Note: the PDK is modified. The flow below ran on ASAP7 with modified .lib files, in which the cells' delays, pin capacitances and power were randomly rescaled. The results are therefore not those of the original ASAP7. The other PDK files (.lef, .gds, wire RC) are unchanged.

$ cat src/rtl/counter_ctrl.sv
// Run/pause/stop controller around an N-bit up-counter that stops at a
// terminal count latched when a run begins, with a one-cycle done pulse.
module counter_ctrl #(
  parameter int unsigned N = 4
) (
  input  logic         clk,
  input  logic         rst,
  input  logic         start,
  input  logic         stop,
  input  logic         pause,
  input  logic [N-1:0] limit,
  output logic [N-1:0] count,
  output logic [1:0]   msbs,
  output logic         busy,
  output logic         done,
  output logic [1:0]   state
);

  typedef enum logic [1:0] {
    IDLE  = 2'b00,
    RUN   = 2'b01,
    PAUSE = 2'b10,
    DONE  = 2'b11
  } state_t;

  state_t       state_q, state_d;
  logic [N-1:0] count_q, count_d;
  logic [N-1:0] lim_q,   lim_d;
  logic         done_q,  done_d;

  // NOTE: registers update with non-blocking assignments so every flop samples
  // the pre-edge value of every other flop, independent of statement order.
  always_ff @(posedge clk or negedge rst) begin
    if (!rst) begin
      state_q <= IDLE;
      count_q <= '0;
      lim_q   <= '0;
      done_q  <= 1'b0;
    end else begin
      state_q <= state_d;
      count_q <= count_d;
      lim_q   <= lim_d;
      done_q  <= done_d;
    end
  end

  // NOTE: every output of this block gets a default first, so no path through
  // the case statement can leave a variable unassigned and infer a latch.
  always_comb begin
    state_d = state_q;
    count_d = count_q;
    lim_d   = lim_q;
    done_d  = 1'b0;

    unique case (state_q)
      IDLE: begin
        count_d = '0;
        if (start && !stop) begin
          state_d = RUN;
          lim_d   = limit;
        end
      end

      // Priority inside a run: stop, then pause, then terminal count.
      RUN: begin
        if (stop) begin
          state_d = IDLE;
          count_d = '0;
        end else if (pause) begin
          state_d = PAUSE;
        end else if (count_q == lim_q) begin
          state_d = DONE;
          done_d  = 1'b1;
        end else begin
          count_d = count_q + N'(1);
        end
      end

      PAUSE: begin
        if (stop) begin
          state_d = IDLE;
          count_d = '0;
        end else if (start) begin
          state_d = RUN;
        end
      end

      DONE: begin
        if (stop) begin
          state_d = IDLE;
          count_d = '0;
        end else if (start) begin
          state_d = RUN;
          count_d = '0;
          lim_d   = limit;
        end
      end

      default: state_d = IDLE;
    endcase
  end

  assign count = count_q;
  assign msbs  = count_q[N-1:N-2];
  assign busy  = (state_q == RUN) || (state_q == PAUSE);
  assign done  = done_q;
  assign state = state_q;

endmodule
$ cat config.mk
export PLATFORM = asap7
export DESIGN_NAME = counter_ctrl
export DESIGN_NICKNAME = d
export VERILOG_FILES = /design/src/rtl/counter_ctrl.sv
export SDC_FILE = /design/constraint.sdc
export NUM_CORES = 1
export LEC_CHECK = 0
export ABC_CLOCK_PERIOD_IN_PS = 400
export BC_NLDM_LIB_FILES = /design/modified/asap7sc7p5t_AO_RVT_FF_nldm_211120.lib /design/modified/asap7sc7p5t_INVBUF_RVT_FF_nldm_220122.lib /design/modified/asap7sc7p5t_OA_RVT_FF_nldm_211120.lib /design/modified/asap7sc7p5t_SIMPLE_RVT_FF_nldm_211120.lib /design/modified/asap7sc7p5t_SEQ_RVT_FF_nldm_220123.lib
export BUFFER_PORTS_ARGS = -buffer_cell BUFx4_ASAP7_75t_R
export CAP_MARGIN = 20
export CORE_UTILIZATION = 52
export CORNER = BC
export CTS_CLUSTER_DIAMETER = 10
export CTS_CLUSTER_SIZE = 12
export DETAILED_ROUTE_END_ITERATION = 8
export PLACE_DENSITY = 0.78
export SLEW_MARGIN = 20
export SYNTH_ARGS = -nofsm -noshare
export SYNTH_HDL_FRONTEND = slang
export SYNTH_SLANG_ARGS = --single-unit
$ cat constraint.sdc
# times in ps, capacitances in fF
create_clock -name clk -period 400 [get_ports clk]
set_input_delay 60 -clock clk [delete_from_list [all_inputs] [get_ports clk]]
set_output_delay 60 -clock clk [all_outputs]
set_load 2 [all_outputs]
$ cat asap7_excerpts/config.mk
# Excerpt of asap7/config.mk
# The design's config.mk overrides what is set with ?=.
export DONT_USE_CELLS          = *x1p*_ASAP7* *xp*_ASAP7*
export DONT_USE_CELLS          += SDF* ICG*
export IO_PLACER_H             ?= M4
export IO_PLACER_V             ?= M5
export MIN_ROUTING_LAYER       ?= M2
export MIN_CLK_ROUTING_LAYER   ?= M4
export MAX_ROUTING_LAYER       ?= M7
$ cat asap7_excerpts/tech.lef
# Excerpt of asap7/lef/asap7_tech_1x_201209.lef
LAYER M2
  TYPE ROUTING ;
  DIRECTION HORIZONTAL ;
  WIDTH 0.018 ;
  PITCH 0.045 0.036 ;
END M2
LAYER M3
  TYPE ROUTING ;
  DIRECTION VERTICAL ;
  PITCH 0.036 ;
  WIDTH 0.018 ;
END M3
LAYER M4
  TYPE ROUTING ;
  DIRECTION HORIZONTAL ;
  PITCH 0.048 ;
  WIDTH 0.024 ;
END M4
LAYER M5
  TYPE ROUTING ;
  DIRECTION VERTICAL ;
  PITCH 0.048 ;
  WIDTH 0.024 ;
END M5
LAYER M6
  TYPE ROUTING ;
  DIRECTION HORIZONTAL ;
  PITCH 0.064 ;
  WIDTH 0.032 ;
END M6
LAYER M7
  TYPE ROUTING ;
  DIRECTION VERTICAL ;
  PITCH 0.064 ;
  WIDTH 0.032 ;
  TYPE ROUTING ;
  DIRECTION VERTICAL ;
END M7
# Excerpt of asap7/lef/asap7sc7p5t_28_R_1x_220121a.lef
SITE asap7sc7p5t
  CLASS CORE ;
  SIZE 0.054 BY 0.270 ;
END asap7sc7p5t
$ cat asap7_excerpts/setRC.tcl
# Excerpt of asap7/setRC.tcl
# kohm/um and fF/um, for estimates until the routed wires are extracted.
set_layer_rc -layer M2 -resistance 4.62311E-02 -capacitance 1.84542E-01
set_layer_rc -layer M3 -resistance 3.63251E-02 -capacitance 1.53955E-01
set_layer_rc -layer M4 -resistance 2.03083E-02 -capacitance 1.89434E-01
set_layer_rc -layer M5 -resistance 1.93005E-02 -capacitance 1.71593E-01
set_layer_rc -layer M6 -resistance 1.18619E-02 -capacitance 1.76146E-01
set_layer_rc -layer M7 -resistance 1.25311E-02 -capacitance 1.47030E-01
set_wire_rc -signal -resistance 3.23151E-02 -capacitance 1.73323E-01
set_wire_rc -clock -resistance 5.13971E-02 -capacitance 1.44549E-01
$ cat asap7_excerpts/modified/cells.lib
/* modified .lib: these are not the original PDK's values */
/* An excerpt, not the whole library; the values are the modified ones that the flow read. It holds,
   for a selection of cell families, the type with the most total area after synthesis (run 1). Some
   cells of the worst setup path after layout (run 1) are included. Delay tables are given for some
   arcs of that path, cut to the rows and columns near its slews and loads. Of an arc's conditions,
   only those that set its delay on the path are kept. The other tables are samples, cut to their
   first index points. Units and nominal conditions, the same in each file, are given once.
   Everything else is left out. */
/* /design/modified/asap7sc7p5t_AO_RVT_FF_nldm_211120.lib (modified) */
library (asap7sc7p5t_AO_RVT_FF_nldm_211120) {
  delay_model : table_lookup;
  capacitive_load_unit (1,ff);
  leakage_power_unit : "1pW";
  time_unit : "1ps";
  voltage_unit : "1V";
  nom_voltage : 0.77;
  lu_table_template (delay_template_7x7_x1) {
    variable_1 : input_net_transition;
    variable_2 : total_output_net_capacitance;
  }
  cell (AOI211x1_ASAP7_75t_R) {
    area : 0.17496;
    leakage_power () {
      value : 39.5259;
    }
    pin (Y) {
      direction : output;
      function : "(!A1 * !B * !C) + (!A2 * !B * !C)";
      timing () {
        related_pin : "A1";
        timing_sense : negative_unate;
        timing_type : combinational;
        cell_rise (delay_template_7x7_x1) {
          index_1 ("5, 10, 20");
          index_2 ("0.72, 1.44, 2.88");
          values ( \
            "17.713, 22.7831, 32.8241", \
            "19.6464, 24.7397, 34.797", \
            "22.4995, 27.9652, 38.18" \
          );
        }
      }
    }
    pin (A1) {
      direction : input;
      capacitance : 1.11724;
    }
    pin (A2) {
      direction : input;
      capacitance : 1.21634;
    }
    pin (B) {
      direction : input;
      capacitance : 1.18959;
    }
    pin (C) {
      direction : input;
      capacitance : 1.29281;
    }
  }
}
/* /design/modified/asap7sc7p5t_INVBUF_RVT_FF_nldm_220122.lib (modified) */
library (asap7sc7p5t_INVBUF_RVT_FF_nldm_211120) {
  lu_table_template (delay_template_7x7_x1) {
    variable_1 : input_net_transition;
    variable_2 : total_output_net_capacitance;
  }
  cell (BUFx2_ASAP7_75t_R) {
    area : 0.0729;
    leakage_power () {
      value : 83.4995;
    }
    pin (Y) {
      direction : output;
      function : "A";
      timing () {
        related_pin : "A";
        timing_sense : positive_unate;
        timing_type : combinational;
        cell_rise (delay_template_7x7_x1) {
          index_1 ("5, 10");
          index_2 ("1.44, 2.88");
          values ( \
            "14.2446, 16.8118", \
            "15.9563, 18.5169" \
          );
        }
      }
    }
    pin (A) {
      direction : input;
      capacitance : 0.796318;
    }
  }
  cell (INVx1_ASAP7_75t_R) {
    area : 0.04374;
    leakage_power () {
      value : 31.3116;
    }
    pin (Y) {
      direction : output;
      function : "!A";
      timing () {
        related_pin : "A";
        timing_sense : negative_unate;
        timing_type : combinational;
        cell_rise (delay_template_7x7_x1) {
          index_1 ("5, 10, 20");
          index_2 ("0.72, 1.44");
          values ( \
            "10.2446, 14.14", \
            "13.16, 17.4571", \
            "17.2858, 22.9937" \
          );
        }
      }
    }
    pin (A) {
      direction : input;
      capacitance : 0.799948;
    }
  }
}
/* /design/modified/asap7sc7p5t_OA_RVT_FF_nldm_211120.lib (modified) */
library (asap7sc7p5t_OA_RVT_FF_nldm_211120) {
  lu_table_template (delay_template_7x7_x1) {
    variable_1 : input_net_transition;
    variable_2 : total_output_net_capacitance;
  }
  power_lut_template (power_template_7x7_x1) {
    variable_1 : input_transition_time;
    variable_2 : total_output_net_capacitance;
  }
  cell (OA211x2_ASAP7_75t_R) {
    area : 0.11664;
    leakage_power () {
      value : 109.87;
    }
    pin (Y) {
      direction : output;
      function : "(A1 * B * C) + (A2 * B * C)";
      internal_power () {
        related_pin : "C";
        when : "(!A1 * A2 * B)";
        rise_power (power_template_7x7_x1) {
          index_1 ("5, 10, 20");
          index_2 ("1.44, 2.88, 5.76");
          values ( \
            "0.193497, 0.198555, 0.206341", \
            "0.191702, 0.19659, 0.204442", \
            "0.189475, 0.193604, 0.196012" \
          );
        }
      }
    }
    pin (A1) {
      direction : input;
      capacitance : 0.643988;
    }
    pin (A2) {
      direction : input;
      capacitance : 0.678799;
    }
    pin (B) {
      direction : input;
      capacitance : 0.52005;
    }
    pin (C) {
      direction : input;
      capacitance : 0.532241;
    }
  }
  cell (OA21x2_ASAP7_75t_R) {
    area : 0.10206;
    pin (Y) {
      direction : output;
      function : "(A1 * B) + (A2 * B)";
      timing () {
        related_pin : "B";
        timing_sense : positive_unate;
        timing_type : combinational;
        when : "(A1 * !A2)";
        cell_rise (delay_template_7x7_x1) {
          index_1 ("40, 80");
          index_2 ("1.44, 2.88");
          values ( \
            "24.3186, 27.2441", \
            "28.802, 31.7865" \
          );
        }
      }
    }
    pin (A1) {
      direction : input;
      capacitance : 0.735845;
    }
    pin (A2) {
      direction : input;
      capacitance : 0.771703;
    }
    pin (B) {
      direction : input;
      capacitance : 0.757222;
    }
  }
}
/* /design/modified/asap7sc7p5t_SIMPLE_RVT_FF_nldm_211120.lib (modified) */
library (asap7sc7p5t_SIMPLE_RVT_FF_nldm_250407) {
  lu_table_template (delay_template_7x7) {
    variable_1 : input_net_transition;
    variable_2 : total_output_net_capacitance;
  }
  power_lut_template (power_template_7x7) {
    variable_1 : input_transition_time;
    variable_2 : total_output_net_capacitance;
  }
  cell (AND3x1_ASAP7_75t_R) {
    area : 0.08748;
    cell_leakage_power : 86.4063;
    leakage_power () {
      value : 86.4063;
    }
    pin (Y) {
      direction : output;
      function : "(A * B * C)";
      timing () {
        related_pin : "A";
        timing_sense : positive_unate;
        timing_type : combinational;
        cell_rise (delay_template_7x7) {
          index_1 ("5, 10");
          index_2 ("0.72, 1.44");
          values ( \
            "23.8913, 27.7742", \
            "25.7959, 29.6573" \
          );
        }
      }
    }
    pin (A) {
      direction : input;
      capacitance : 0.646789;
    }
    pin (B) {
      direction : input;
      capacitance : 0.606323;
    }
    pin (C) {
      direction : input;
      capacitance : 0.638963;
    }
  }
  cell (NAND2x1_ASAP7_75t_R) {
    area : 0.08748;
    cell_leakage_power : 59.1485;
    leakage_power () {
      value : 59.1485;
    }
    pin (Y) {
      direction : output;
      function : "(!A) + (!B)";
      timing () {
        related_pin : "B";
        timing_sense : negative_unate;
        timing_type : combinational;
        cell_rise (delay_template_7x7) {
          index_1 ("80, 160");
          index_2 ("0.72, 1.44");
          values ( \
            "35.5867, 44.9849", \
            "50.4128, 62.5043" \
          );
        }
      }
    }
    pin (A) {
      direction : input;
      capacitance : 1.59689;
    }
    pin (B) {
      direction : input;
      capacitance : 1.59921;
    }
  }
  cell (NOR2x1_ASAP7_75t_R) {
    area : 0.08748;
    cell_leakage_power : 58.7173;
    leakage_power () {
      value : 58.7173;
    }
    pin (Y) {
      direction : output;
      function : "(!A * !B)";
      timing () {
        related_pin : "A";
        timing_sense : negative_unate;
        timing_type : combinational;
        cell_rise (delay_template_7x7) {
          index_1 ("5, 10");
          index_2 ("0.72, 1.44");
          values ( \
            "9.74749, 12.4614", \
            "11.4984, 14.2988" \
          );
        }
      }
    }
    pin (A) {
      direction : input;
      capacitance : 1.57969;
    }
    pin (B) {
      direction : input;
      capacitance : 1.60108;
    }
  }
  cell (OR3x1_ASAP7_75t_R) {
    area : 0.08748;
    cell_leakage_power : 47.3244;
    leakage_power () {
      value : 47.3244;
    }
    pin (Y) {
      direction : output;
      function : "(A) + (B) + (C)";
      timing () {
        related_pin : "C";
        timing_sense : positive_unate;
        timing_type : combinational;
        cell_fall (delay_template_7x7) {
          index_1 ("5, 10, 20, 40");
          index_2 ("5.76, 11.52, 23.04");
          values ( \
            "62.8179, 88.11, 137.552", \
            "64.4601, 89.7594, 139.203", \
            "67.6038, 92.9274, 142.332", \
            "72.9002, 98.3203, 147.763" \
          );
        }
      }
    }
    pin (A) {
      direction : input;
      capacitance : 0.712528;
    }
    pin (B) {
      direction : input;
      capacitance : 0.668374;
    }
    pin (C) {
      direction : input;
      capacitance : 0.704432;
    }
  }
  cell (TIEHIx1_ASAP7_75t_R) {
    area : 0.04374;
    cell_leakage_power : 0.588095;
    leakage_power () {
      value : 0.588095;
    }
    pin (H) {
      direction : output;
      function : "1";
    }
  }
  cell (XNOR2x2_ASAP7_75t_R) {
    area : 0.16038;
    cell_leakage_power : 194.5;
    leakage_power () {
      value : 194.5;
    }
    pin (Y) {
      direction : output;
      function : "(A * B) + (!A * !B)";
      internal_power () {
        related_pin : "B";
        rise_power (power_template_7x7) {
          index_1 ("5, 10, 20");
          index_2 ("1.44, 2.88");
          values ( \
            "0.730318, 0.741844", \
            "0.723341, 0.734177", \
            "0.719112, 0.730164" \
          );
        }
      }
    }
    pin (A) {
      direction : input;
      capacitance : 1.52596;
    }
    pin (B) {
      direction : input;
      capacitance : 1.43022;
    }
  }
  cell (XOR2x2_ASAP7_75t_R) {
    area : 0.16038;
    pin (Y) {
      direction : output;
      function : "(A * !B) + (!A * B)";
      timing () {
        related_pin : "B";
        timing_sense : non_unate;
        timing_type : combinational;
        cell_fall (delay_template_7x7) {
          index_1 ("20, 40, 80, 160");
          index_2 ("1.44, 2.88");
          values ( \
            "39.6815, 44.2624", \
            "46.6627, 51.3471", \
            "57.1063, 62.0284", \
            "72.7385, 78.0493" \
          );
        }
      }
    }
    pin (A) {
      direction : input;
      capacitance : 1.40411;
    }
    pin (B) {
      direction : input;
      capacitance : 1.52525;
    }
  }
}
/* /design/modified/asap7sc7p5t_SEQ_RVT_FF_nldm_220123.lib (modified) */
library (asap7sc7p5t_SEQ_RVT_FF_nldm_220123) {
  lu_table_template (delay_template_7x7) {
    variable_1 : input_net_transition;
    variable_2 : total_output_net_capacitance;
  }
  power_lut_template (passive_power_template_7x1) {
    variable_1 : input_transition_time;
  }
  cell (DFFASRHQNx1_ASAP7_75t_R) {
    area : 0.37908;
    leakage_power () {
      value : 255.499;
    }
    pin (QN) {
      direction : output;
      function : "IQN";
      timing () {
        related_pin : "CLK";
        timing_sense : non_unate;
        timing_type : rising_edge;
        cell_rise (delay_template_7x7) {
          index_1 ("20, 40");
          index_2 ("1.44, 2.88, 5.76");
          values ( \
            "80.0295, 90.4686, 107.794", \
            "87.0583, 97.5002, 114.824" \
          );
        }
      }
    }
    pin (CLK) {
      direction : input;
      capacitance : 0.583656;
      internal_power () {
        when : "(!D * !RESETN * !SETN * !QN)";
        rise_power (passive_power_template_7x1) {
          index_1 ("5, 10, 20");
          values ( \
            "0.244185, 0.240652, 0.23723" \
          );
        }
      }
    }
    pin (D) {
      direction : input;
      capacitance : 0.723178;
    }
    pin (RESETN) {
      direction : input;
      capacitance : 0.931374;
    }
    pin (SETN) {
      direction : input;
      capacitance : 1.35077;
    }
    ff (IQN,IQNN) {
      clear : "!SETN";
      clocked_on : "CLK";
      next_state : "!D";
      preset : "!RESETN";
    }
  }
}
(results with the modified .lib)
After elaboration in Yosys (flattened, before gate mapping)
Cells that the tools add are included.

word-level totals
  bits in registers = 11
  input bits = 9
  output and inout bits = 10

operators by class
  add/sub/neg operators = 1
  eq/ne operators = 13
  muxes and demuxes = 22
  reductions and logical operators = 9

operators by type and width
  operator                                                                  number
  4-bit 2-to-1 mux                                                          9
  4-bit case mux with 4 select lines                                        1
  2-bit 2-to-1 mux                                                          6
  3-bit inequality test (second input constant)                             3
  2-bit inequality test (second input constant)                             4
  4-bit case mux with 2 select lines                                        1
  4-bit AND reduction                                                       2
  2-bit case mux with 3 select lines                                        1
  4-bit by 1-bit adder with 4-bit output (second input constant)            1
  2-bit equality test (second input constant)                               2
  4-bit equality test                                                       1
  1-bit 2-to-1 mux                                                          4
  4-bit inequality test (second input constant)                             1
  3-bit by 1-bit inequality test with 1-bit output (second input constant)  1
  3-bit AND reduction                                                       1
  2-bit by 1-bit equality test with 1-bit output (second input constant)    1
  2-bit zero test                                                           1
  2-bit nonzero test                                                        1
  2-bit OR reduction                                                        1
  1-bit logical AND                                                         1
  1-bit zero test                                                           1
  1-bit logical OR                                                          1

Longest topological paths before layout
Gate-level depths: netlist (run 1).

  depth after elaboration = 5
  mapped depth = 5
  gate-level depth less buffers = 4

Least setup slack after synthesis (run 1)
No wires, ideal clock.

  path type = reg-to-reg
  start point = reg state_q[1], in the netlist state[1]
  end point = reg lim_q[1]
  data arrival time = 288.4 ps
  slack = 85.1 ps
  cell stages (with the launch flop) = 6
  path buffers = 1
  period minus slack after synthesis = 314.9 ps
  path through = DFFASRHQNx1 -> XOR2x2 -> OR3x1 -> BUFx2 -> NAND2x1 -> OA21x2

on the way
  longest elaborated chain between the ends = 3

ends and longest elaborated chain
  element                                                                              line  text
  from (decl)                                                                          26    state_t state_q, state_d;
  from (signal assigned)                                                               40    state_q <= state_d;
  2-bit equality test / 2-bit zero test (equally long branches)                        55    unique case (state_q)
  2-bit inequality test (no source line) / 2-bit nonzero test (equally long branches)  --
  4-bit AND reduction (no source line)                                                 --
  to (signal assigned)                                                                 42    lim_q <= lim_d;
  to (decl)                                                                            28    logic [N-1:0] lim_q, lim_d;

Parallel ways exist; a longest one is shown, timed or not.
A chain may end at the register's enable or synchronous reset.

Final worst setup path (run 1)
  start point = reg state_q[0], in the netlist state[0]
  end point = reg lim_q[3]

The elaborated chain is that of the path after synthesis.

Use of the excerpt's cells after synthesis (run 1)
instances and area
  cell type                      number  area (um2)
  DFFASRHQNx1                    11      4.170
  OA211x2                        8       0.933
  XNOR2x2                        4       0.642
  XOR2x2                         4       0.642
  OA21x2                         6       0.612
  INVx1                          10      0.437
  AND3x1                         4       0.350
  NAND2x1                        4       0.350
  OR3x1                          4       0.350
  BUFx2                          3       0.219
  AOI211x1                       1       0.175
  NOR2x1                         1       0.087
  TIEHIx1                        1       0.044
  types not in the excerpt (10)  12      1.327
  all cells                      73      10.337

Slew, load and delay along the final worst setup path (run 1)
With extracted wires. A load is pins plus wire; the timer also models wire resistance, so a delay can differ from the table's value at that load.

start of the path
  path type = reg-to-reg
  launch clock arrival = 36.5 ps

arcs
  cell type    pins       transitions   input wire delay (ps)  input slew (ps)  load (fF)  cell delay (ps)
  DFFASRHQNx1  CLK -> QN  rise -> rise  0.0                    22.2             5.37       106.0
  XOR2x2       B -> Y     rise -> fall  0.3                    76.5             1.78       57.3
  OR3x1        C -> Y     fall -> fall  0.1                    19.2             10.43      86.8
  NAND2x1      B -> Y     fall -> rise  1.9                    108.8            0.92       43.8
  OA21x2       B -> Y     rise -> rise  0.1                    48.1             0.84       24.0

end of the path
  data arrival time = 356.8 ps
  required time = 415.0 ps
  slack = 58.2 ps

(results with the modified .lib)
==> impl_metrics.ini, run 1 <==
[sta]
rsz0062_at_grt = no
finalSetupViolations = 0
timing.final.crit_share_pct = 85.4
fin_crit_ps = 342
tightest_slew_ps = 124
slew_violations = 0
slew_headroom_pct = 61.2
setup_slack_ps = 58.2
hold_viol_final = 0
setup_tns_ps = 0
fmax_mhz = 2930
clock_skew_ps = 2.98

[yosys]
syn_area_per_cell_um2 = 0.142
ys_seq_area_share_pct = 40.3
yosysWarnings = 1
ys_ff_latch = 11
synthDistinctLibCells = 23
synthCells = 73
syn-cell-area_um2 = 10.3

[finish]
drive_above_1_share_pct = 50.5
area_growth_pct = 33.3
nNetsFinal = 113
final_cell_mix = BUFx4 (18), DFFASRHQNx1 (11), TIEHIx1 (11)
final_common_cell = BUFx4
antenna_cells = 0
finish.instance_area_um2 = 13.8
nFillCells = 104

[cts]
cts_setup_buffers = 0
cts_max_level = 1
clockBufferDepth = 2
clk_pin_slew_ps = 22
cts.sinks = 11
cts-resized-gates = 0
clock-root-buffer = BUFx2
holdBufCountCts = 0
clk_latency_ps = 37
cts_tree = done
cts_buffers = 3

[route]
vias_per_cell = 6.00
drt_pre_antenna_iters = 2
drtIter0Drc = 8
via_count = 810
drc = 0
postRouteAntennaNets = 0
wl_per_cell_um = 1.47
postRouteWirelength_um = 199

[global_route]
grt_pass1_wl_um = 338
grt_overflow = 0
grt_max_degree = 12
grt_pass1_vias = 773
grt_usage_pct = 6.38

[place]
portBuffers = 18
postPlaceCellArea_um2 = 13.4
gp_congestion = 0.487
pre_cts_slack_ps = 65.3
hpwlAfterDp_um = 152

[critical_path]
crit_type = reg -> reg
cp_max_fo = 8
startpoint_type = flip-flop
crit_path_max_incr_delay_ps = 106
path_cells = XOR2x2 > OR3x1 > NAND2x1 > OA21x2
slowest_stage = DFFASRHQNx1
required_ps = 415
critical_path_arrival_ps = 357
crit_path_end_kind = flip-flop

[pwr]
p_leak_uw = 0.00866
vdd_drop_max_uv = 1830
power_density_nw_per_um2 = 6480

[floorplanning]
die_width_um = 6.46
core_um2 = 19.1
start_util_pct = 54.0
pin_count = 19
fp.dieArea_um2 = 41.7
rows = 16
fp.dieH_um = 6.46

[run_status]
status = complete, no violations

[job]
drv_cap = 0

[worst_hold_path]
hold_path.class = in -> async
==> cells by family (layout without fill, tap and decap cells) <==
group	count (synthesis)	after routing	share of synthesized area, %
simple gates	23	23	21.6
xor+xnor	9	9	14.1
flops	11	11	40.3
other cells	1	11	0.423
buf+inv	14	34	6.91
compound gates	15	15	16.6
==> report_power, final <==
group / switching, uW / total (uW) / internal, uW
Combinational: 12.9 / 26.4 / 13.5
Sequential: 7.34 / 32.3 / 25.0
Clock: 18.7 / 30.5 / 11.8
==> cells in the mapped netlist <==
master	number	area share (%)
AND5x1	1	1.1
AND4x2	2	2.3
NOR2x1	1	0.85
OR3x4	1	1.3
OR3x1	4	3.4
AND2x2	1	0.85
INVx1	10	4.2
DFFASRHQNx1	11	40
OR3x2	1	0.99
AND3x1	4	3.4
OR2x4	1	1.1
TIEHIx1	1	0.42
AOI211x1	1	1.7
XOR2x2	4	6.2
XNOR2x2	4	6.2
BUFx2	3	2.1
AND4x1	2	2.0
OA21x2	6	5.9
INVx2	1	0.56
OA211x2	8	9.0
XOR2x1	1	1.7
OR4x1	1	0.99
NAND2x1	4	3.4
==> metrics by stage <==
step	instances	utilization, %	hold WS (ps)	total power [uW]
4_1_cts	135	72.0	4.03	89.1
3_3_place_gp	131	70.1	59.8	59.0
6_report	135	72.0	4.28	89.2
3_5_place_dp	131	70.1	59.7	59.1
5_1_grt	135	72.0	3.14	92.6
2_1_floorplan	83	-	29.7	52.5
==> per-layer routing <==
metal	track usage [%]	wire [um]
M3	12.4	101
M7	0	0
M4	2.20	16
M6	0	0
M2	13.2	71
M5	3.69	9
==> state kept, by name (all words and copies together) (netlist names) <==
signal	flops
count	4
lim_q	4
state	2
done	1
==> path summary, 6_finish.rpt <==
kind / from / end / slack [ps] / cells after the start
max reg2reg: state[0] / lim_q[3] / 58 / 4
min in group clk: stop / state[0] / 29 / 2
max: state[0] / lim_q[3] / 58 / 4
min reg2reg: lim_q[3] / lim_q[3] / 107 / 2
min: rst / lim_q[2] / 4 / 1
max in group asynchronous: rst / done / 377 / 1
==> critical path: cells and delay by family (launching register included) <==
kind / cells / cell delay (ps)
and+or+nand+nor: 2 / 131
AOI/OAI and AO/OA: 1 / 24
xor gates and xnor gates: 1 / 57
DFF: 1 / 106
==> cell type report <==
class	instances	area [um2]	area share (%)
clock buffers	4	0.365	2.65
tie cells	11	0.481	3.49
repair buffers	19	1.92	14.0
multi-input cells	47	5.41	39.3
well taps	32	0.933	6.77
flip-flops and latches	11	4.17	30.3
inverters	11	0.496	3.60
(Power assumes the default switching activity.)
==> run 2: changes to the inputs <==
ABC_AREA = 1   (was not set)
CORE_UTILIZATION = 54   (was 52)
PLACE_DENSITY = 0.8   (was 0.78)
(results with the modified .lib)
==> run 2 against run 1 <==
Sequential cell count unchanged. First-iteration DRC count increased by 88%. Via count increased by 3.8%. Routed wire length increased by 0.50%. Register-to-register slack about the same. Worst hold slack improved by 2.1 ps. Power increased to 2.9 times the previous value. Critical endpoint is now count[0]. Largest cell class unchanged.
==> impl_metrics.ini, run 2 <==
[cts]
cts-resized-gates = 0
cts_setup_buffers = 0
clk_pin_slew_ps = 20
clk_latency_ps = 36
cts_max_level = 1
clockBufferDepth = 2
holdBufCountCts = 0
cts.sinks = 11
cts_tree = done
clock-root-buffer = BUFx2
cts_buffers = 3

[finish]
antenna_cells = 0
area_growth_pct = 29.0
final_common_cell = BUFx4
nNetsFinal = 129
finish.instance_area_um2 = 14.9
drive_above_1_share_pct = 33.6
final_cell_mix = BUFx4 (18), OAI21x1 (17), INVx1 (13), NOR2x1 (13)

[global_route]
grt_usage_pct = 6.26
grt_max_degree = 12
grt_pass1_wl_um = 344
grt_pass1_vias = 782
grt_overflow = 0

[route]
wl_per_cell_um = 1.32
drt_pre_antenna_iters = 2
postRouteWirelength_um = 200
postRouteAntennaNets = 0
wl_m4_um = 14
via_count = 841
drc = 0
vias_per_cell = 5.57
drtIter0Drc = 15
m2_length_um = 79
m3_length_um = 95

[critical_path]
r2r_slack_ps = 59
path_cells = NOR3x2 > INVx6 > OAI21x1 > INVx3 > OAI21x1 > OAI21x1
r2r_cells = 6
slowest_stage = DFFASRHQNx1
startpoint_type = flip-flop
path_depth = 6
cp_max_fo = 5
crit_path_max_incr_delay_ps = 127
worstSetupEndpoint = count[0]
timing.rr.start = state[0]
crit_path_end_kind = flip-flop
timing.rr.end = count[0]
path_common_cell = OAI21x1
crit_start = state[0]
crit_type = reg -> reg
critical_path_arrival_ps = 355
cp_num_buf_inv = 2
required_ps = 415
crit_family = flip-flops

[place]
gp_congestion = 0.485
postPlaceCellArea_um2 = 14.6
pre_cts_slack_ps = 62.4
portBuffers = 18
hpwlAfterDp_um = 169

[sta]
setup_tns_ps = 0
setup_slack_ps = 59.4
fmax_mhz = 2940
hold_viol_final = 0
rsz0062_at_grt = no
clock_skew_ps = 2.54
tightest_slew_ps = 123
finalSetupViolations = 0
slew_violations = 0
fin_crit_ps = 341
timing.final.crit_share_pct = 85.2
slew_headroom_pct = 61.5

[yosys]
synthArstFlopShare_pct = 100
synthDistinctLibCells = 23
synth_top_area_share_pct = 36.1
ys_ff_latch = 11
syn-cell-area_um2 = 11.5
synth_common_cells = OAI21x1 (17), INVx1 (13), NOR2x1 (13)
synthXorXnorAreaFrac_pct = 1.39
syn_area_per_cell_um2 = 0.130
synth.most_common_cell = OAI21x1
synth_comb_area_leader = compound AO/OA/AOI/OAI gates
yosys.area.top_type = DFFASRHQNx1
synthCells = 89
yosysWarnings = 1
synth_compound_area_share_pct = 28.3
synthSimpleGateAreaFrac_pct = 23.5
ys_seq_area_share_pct = 36.1
synthTopCellsByArea = DFFASRHQNx1 (36%), OAI21x1 (17%), NOR2x1 (9.8%), AND2x2 (5.3%), INVx1 (4.9%)
synth_ff_type = DFFASRHQNx1
synth_fa_ha_area_share_pct = 0

[pwr]
power_frac_comb_pct = 64.8
power.clock.fraction_pct = 9.8
power.internal_uw = 103
power_switching_share_pct = 59.6
vdd_drop_max_uv = 6400
p_seq_share_pct = 25.4
power_density_nw_per_um2 = 17100
p_leak_uw = 0.00827
p_switching_uw = 152

[job]
drv_cap = 0

[floorplanning]
start_util_pct = 58.2
fp.dieH_um = 6.62
rows = 16
pin_count = 19
die_width_um = 6.62
core_um2 = 19.8
fp.dieArea_um2 = 43.9

[worst_hold_path]
hold_path.class = in -> async

[run_status]
status = complete, no violations
[run 2: worst register-to-register path, stage delays in order, from the launching register on]
cell         delay, ps
DFFASRHQNx1        127
NOR3x2              54
INVx6               35
OAI21x1             33
INVx3               24
OAI21x1             28
OAI21x1             18
[run 2: cell families (layout without fill, tap and decap cells)]
| family | Yosys count | in the layout |
|---|---|---|
| compound gates | 29 | 29 |
| simple gates | 27 | 27 |
| buf+inv | 20 | 40 |
| flops | 11 | 11 |
| other cells | 1 | 11 |
| xor+xnor | 1 | 1 |
[run 2: how the worst min path moves through the flow]
stage               startpoint  endpoint  slack (ps)  cells past startpoint
floorplan                  rst  count[0]          30                      0
global placement           rst  state[1]          60                      1
detailed placement         rst  state[0]          59                      1
CTS                        rst  state[0]           6                      1
global route               rst  state[1]           6                      1
finish                     rst  state[0]           6                      1
[run 2: area by class of cell]
cell class / count / area (um2)
clock buffer: 4 / 0.292
multi-input combinational: 57 / 6.14
tie: 11 / 0.481
sequential: 11 / 4.17
inverter: 17 / 0.962
tap: 32 / 0.933
fill: 119 / 4.93
timing repair buffer: 19 / 1.92
[run 2: power by group through the flow]
stage          Sequential, uW  Combinational [uW]  Clock [uW]
2_1_floorplan            63.9                 140           0
3_3_place_gp             65.6                 165           0
3_5_place_dp             66.0                 166           0
4_1_cts                  65.2                 167        24.9
5_1_grt                  66.4                 174        26.5
6_report                 65.0                 165        24.9
[run 2: metrics by stage]
| stage | utilization [%] | total power [uW] | std cells | hold slack (ps) |
|---|---|---|---|---|
| global placement | 73.7 | 230 | 147 | 59.7 |
| CTS | 75.1 | 257 | 151 | 6.37 |
| finish | 75.1 | 255 | 151 | 6.34 |
| floorplan | - | 204 | 99 | 29.7 |
| detailed placement | 73.7 | 232 | 147 | 59.2 |
| global route | 75.1 | 266 | 151 | 5.75 |
[run 2: layer usage]
metal  track usage [%]  part of all wire (%)  vias to the layer above
M7                   0                     0                        -
M1                   -                     -                      332
M5                2.61                   5.0                        0
M2                13.1                    40                      456
M3                12.4                    48                       39
M4                2.75                   7.0                       14
M6                   0                     0                        0
==> run 3: changes to the inputs <==
ABC_CLOCK_PERIOD_IN_PS = 320   (was 400)
clock period = 320 ps   (was 400 ps; I/O delays follow)
(results with the modified .lib)
==> run 3 against run 2 <==
Design area up 3.4%. Global-route usage is 0.14 points higher. Worst setup slack got worse by 34 ps. Clock power up 20%. Register-to-register slack worse by 34 ps. First-iteration DRC count increased by 33%. Worst hold slack better by 1.0 ps. Via count fell by 1.5%. Routed wire length decreased by 2.5%. Largest cell class unchanged. Largest power group unchanged. Highest routed layer unchanged.
==> impl_metrics.ini, run 3 (synthesis results as in run 2) <==
[floorplanning]
rows = 16
core_um2 = 19.8
fp.dieH_um = 6.62
start_util_pct = 58.2
die_width_um = 6.62
fp.dieArea_um2 = 43.9
pin_count = 19

[sta]
timing.final.crit_share_pct = 92.1
slew_violations = 0
rsz0062_at_grt = no
slew_headroom_pct = 71.3
clock_skew_ps = 2.21
tightest_slew_ps = 91.8
fmax_mhz = 3390
hold_viol_final = 0
finalSetupViolations = 0
setup_slack_ps = 25.3
fin_crit_ps = 295

[cts]
cts_tree = done
cts_buffers = 3
cts_max_level = 1
cts-resized-gates = 0
cts.sinks = 11
clockBufferDepth = 2
holdBufCountCts = 1
clk_pin_slew_ps = 18
clock-root-buffer = BUFx2
cts_setup_buffers = 0
clk_latency_ps = 35

[place]
dp.cells = 152
portBuffers = 18
hpwlAfterDp_um = 170
pre_cts_slack_ps = 32.0
gp_congestion = 0.513

[finish]
final_cell_mix = BUFx4 (18), OAI21x1 (17), INVx1 (13), NOR2x1 (13)
final_cells = 157
area_growth_pct = 33.5
nNetsFinal = 135
final_common_cell = BUFx4
nFillCells = 108
antenna_cells = 0
drive_above_1_share_pct = 36.8

[route]
postRouteWirelength_um = 195
wl_per_cell_um = 1.24
postRouteAntennaNets = 0
vias_per_cell = 5.27
via_count = 828
drt_pre_antenna_iters = 3
drtIter0Drc = 20
drc = 0

[pwr]
power_density_nw_per_um2 = 21100
p_leak_uw = 0.00879
total_power_uw = 325
vdd_drop_max_uv = 7720

[critical_path]
timing.rr.start = lim_q[2]
r2r_slack_ps = 25
r2r_cells = 6
crit_path_end_kind = flip-flop
crit_type = reg -> reg
crit_start = lim_q[2]
critical_path_arrival_ps = 306
required_ps = 331
slowest_stage = DFFASRHQNx1
crit_path_max_incr_delay_ps = 98
cp_max_fo = 4
path_cells = AND2x2 > OAI22x1 > NOR2x1 > INVx1 > OAI21x1 > OAI21x1
startpoint_type = flip-flop
path_common_cell = OAI21x1

[worst_hold_path]
hold_path.class = in -> async

[global_route]
grt_overflow = 0
grt_pass1_wl_um = 349
grt_max_degree = 12
grt_usage_pct = 6.40
grt_pass1_vias = 840

[run_status]
status = complete, no violations

[job]
drv_cap = 0
==> run 3: cell count changes in the layout (fill, tap and decap cells not counted) <==
cell and change:
BUFx2 +1, BUFx3 +5
==> run 3: worst paths after layout <==
path,endpoint
min in group clk,state[0]
worst min-delay path,lim_q[2]
worst max register to register,count[2]
worst min register to register,state[1]
worst max-delay path,count[2]
max in group asynchronous,lim_q[0]
==> run 3: cell type report <==
cell class	instances	area, um2	area share, %
multi-input combinational	57	6.14	39.8
sequential	11	4.17	27.1
timing repair buffer	25	2.43	15.8
inverter	17	0.962	6.24
tap	32	0.933	6.05
tie	11	0.481	3.12
clock buffer	4	0.292	1.89
==> run 3: layer usage <==
| metal | track usage (%) | vias up | wire, um |
|---|---|---|---|
| M1 | - | 344 | - |
| M2 | 12.1 | 431 | 66 |
| M3 | 13.7 | 38 | 102 |
| M4 | 3.33 | 15 | 19 |
| M5 | 2.11 | 0 | 7 |
| M6 | 0 | 0 | 0 |
| M7 | 0 | - | 0 |
==> run 3: power breakdown <==
group | internal (uW) | switching [uW]
sequential | 50.4 | 19.9
combinational | 72.2 | 152
clock | 10.4 | 19.6
==> run 3: stage by stage <==
stage	cell area (um2)	setup TNS (ps)	hold WS (ps)	utilization, %
3_3_place_gp	15.0	0	47.8	75.9
2_1_floorplan	12.0	-97.9	17.7	-
6_report	15.4	0	7.38	77.7
4_1_cts	15.4	0	7.04	77.7
5_1_grt	15.4	0	7.03	77.7
3_5_place_dp	15.0	0	47.8	75.9
==> run 3: critical path, delay by kind of cell, from the launching register on <==
family	cells	cell delay [ps]
flip-flops	1	98
AND/OR/NAND/NOR	2	74
AO/OA/AOI/OAI	3	66
buffers and inverters	1	30
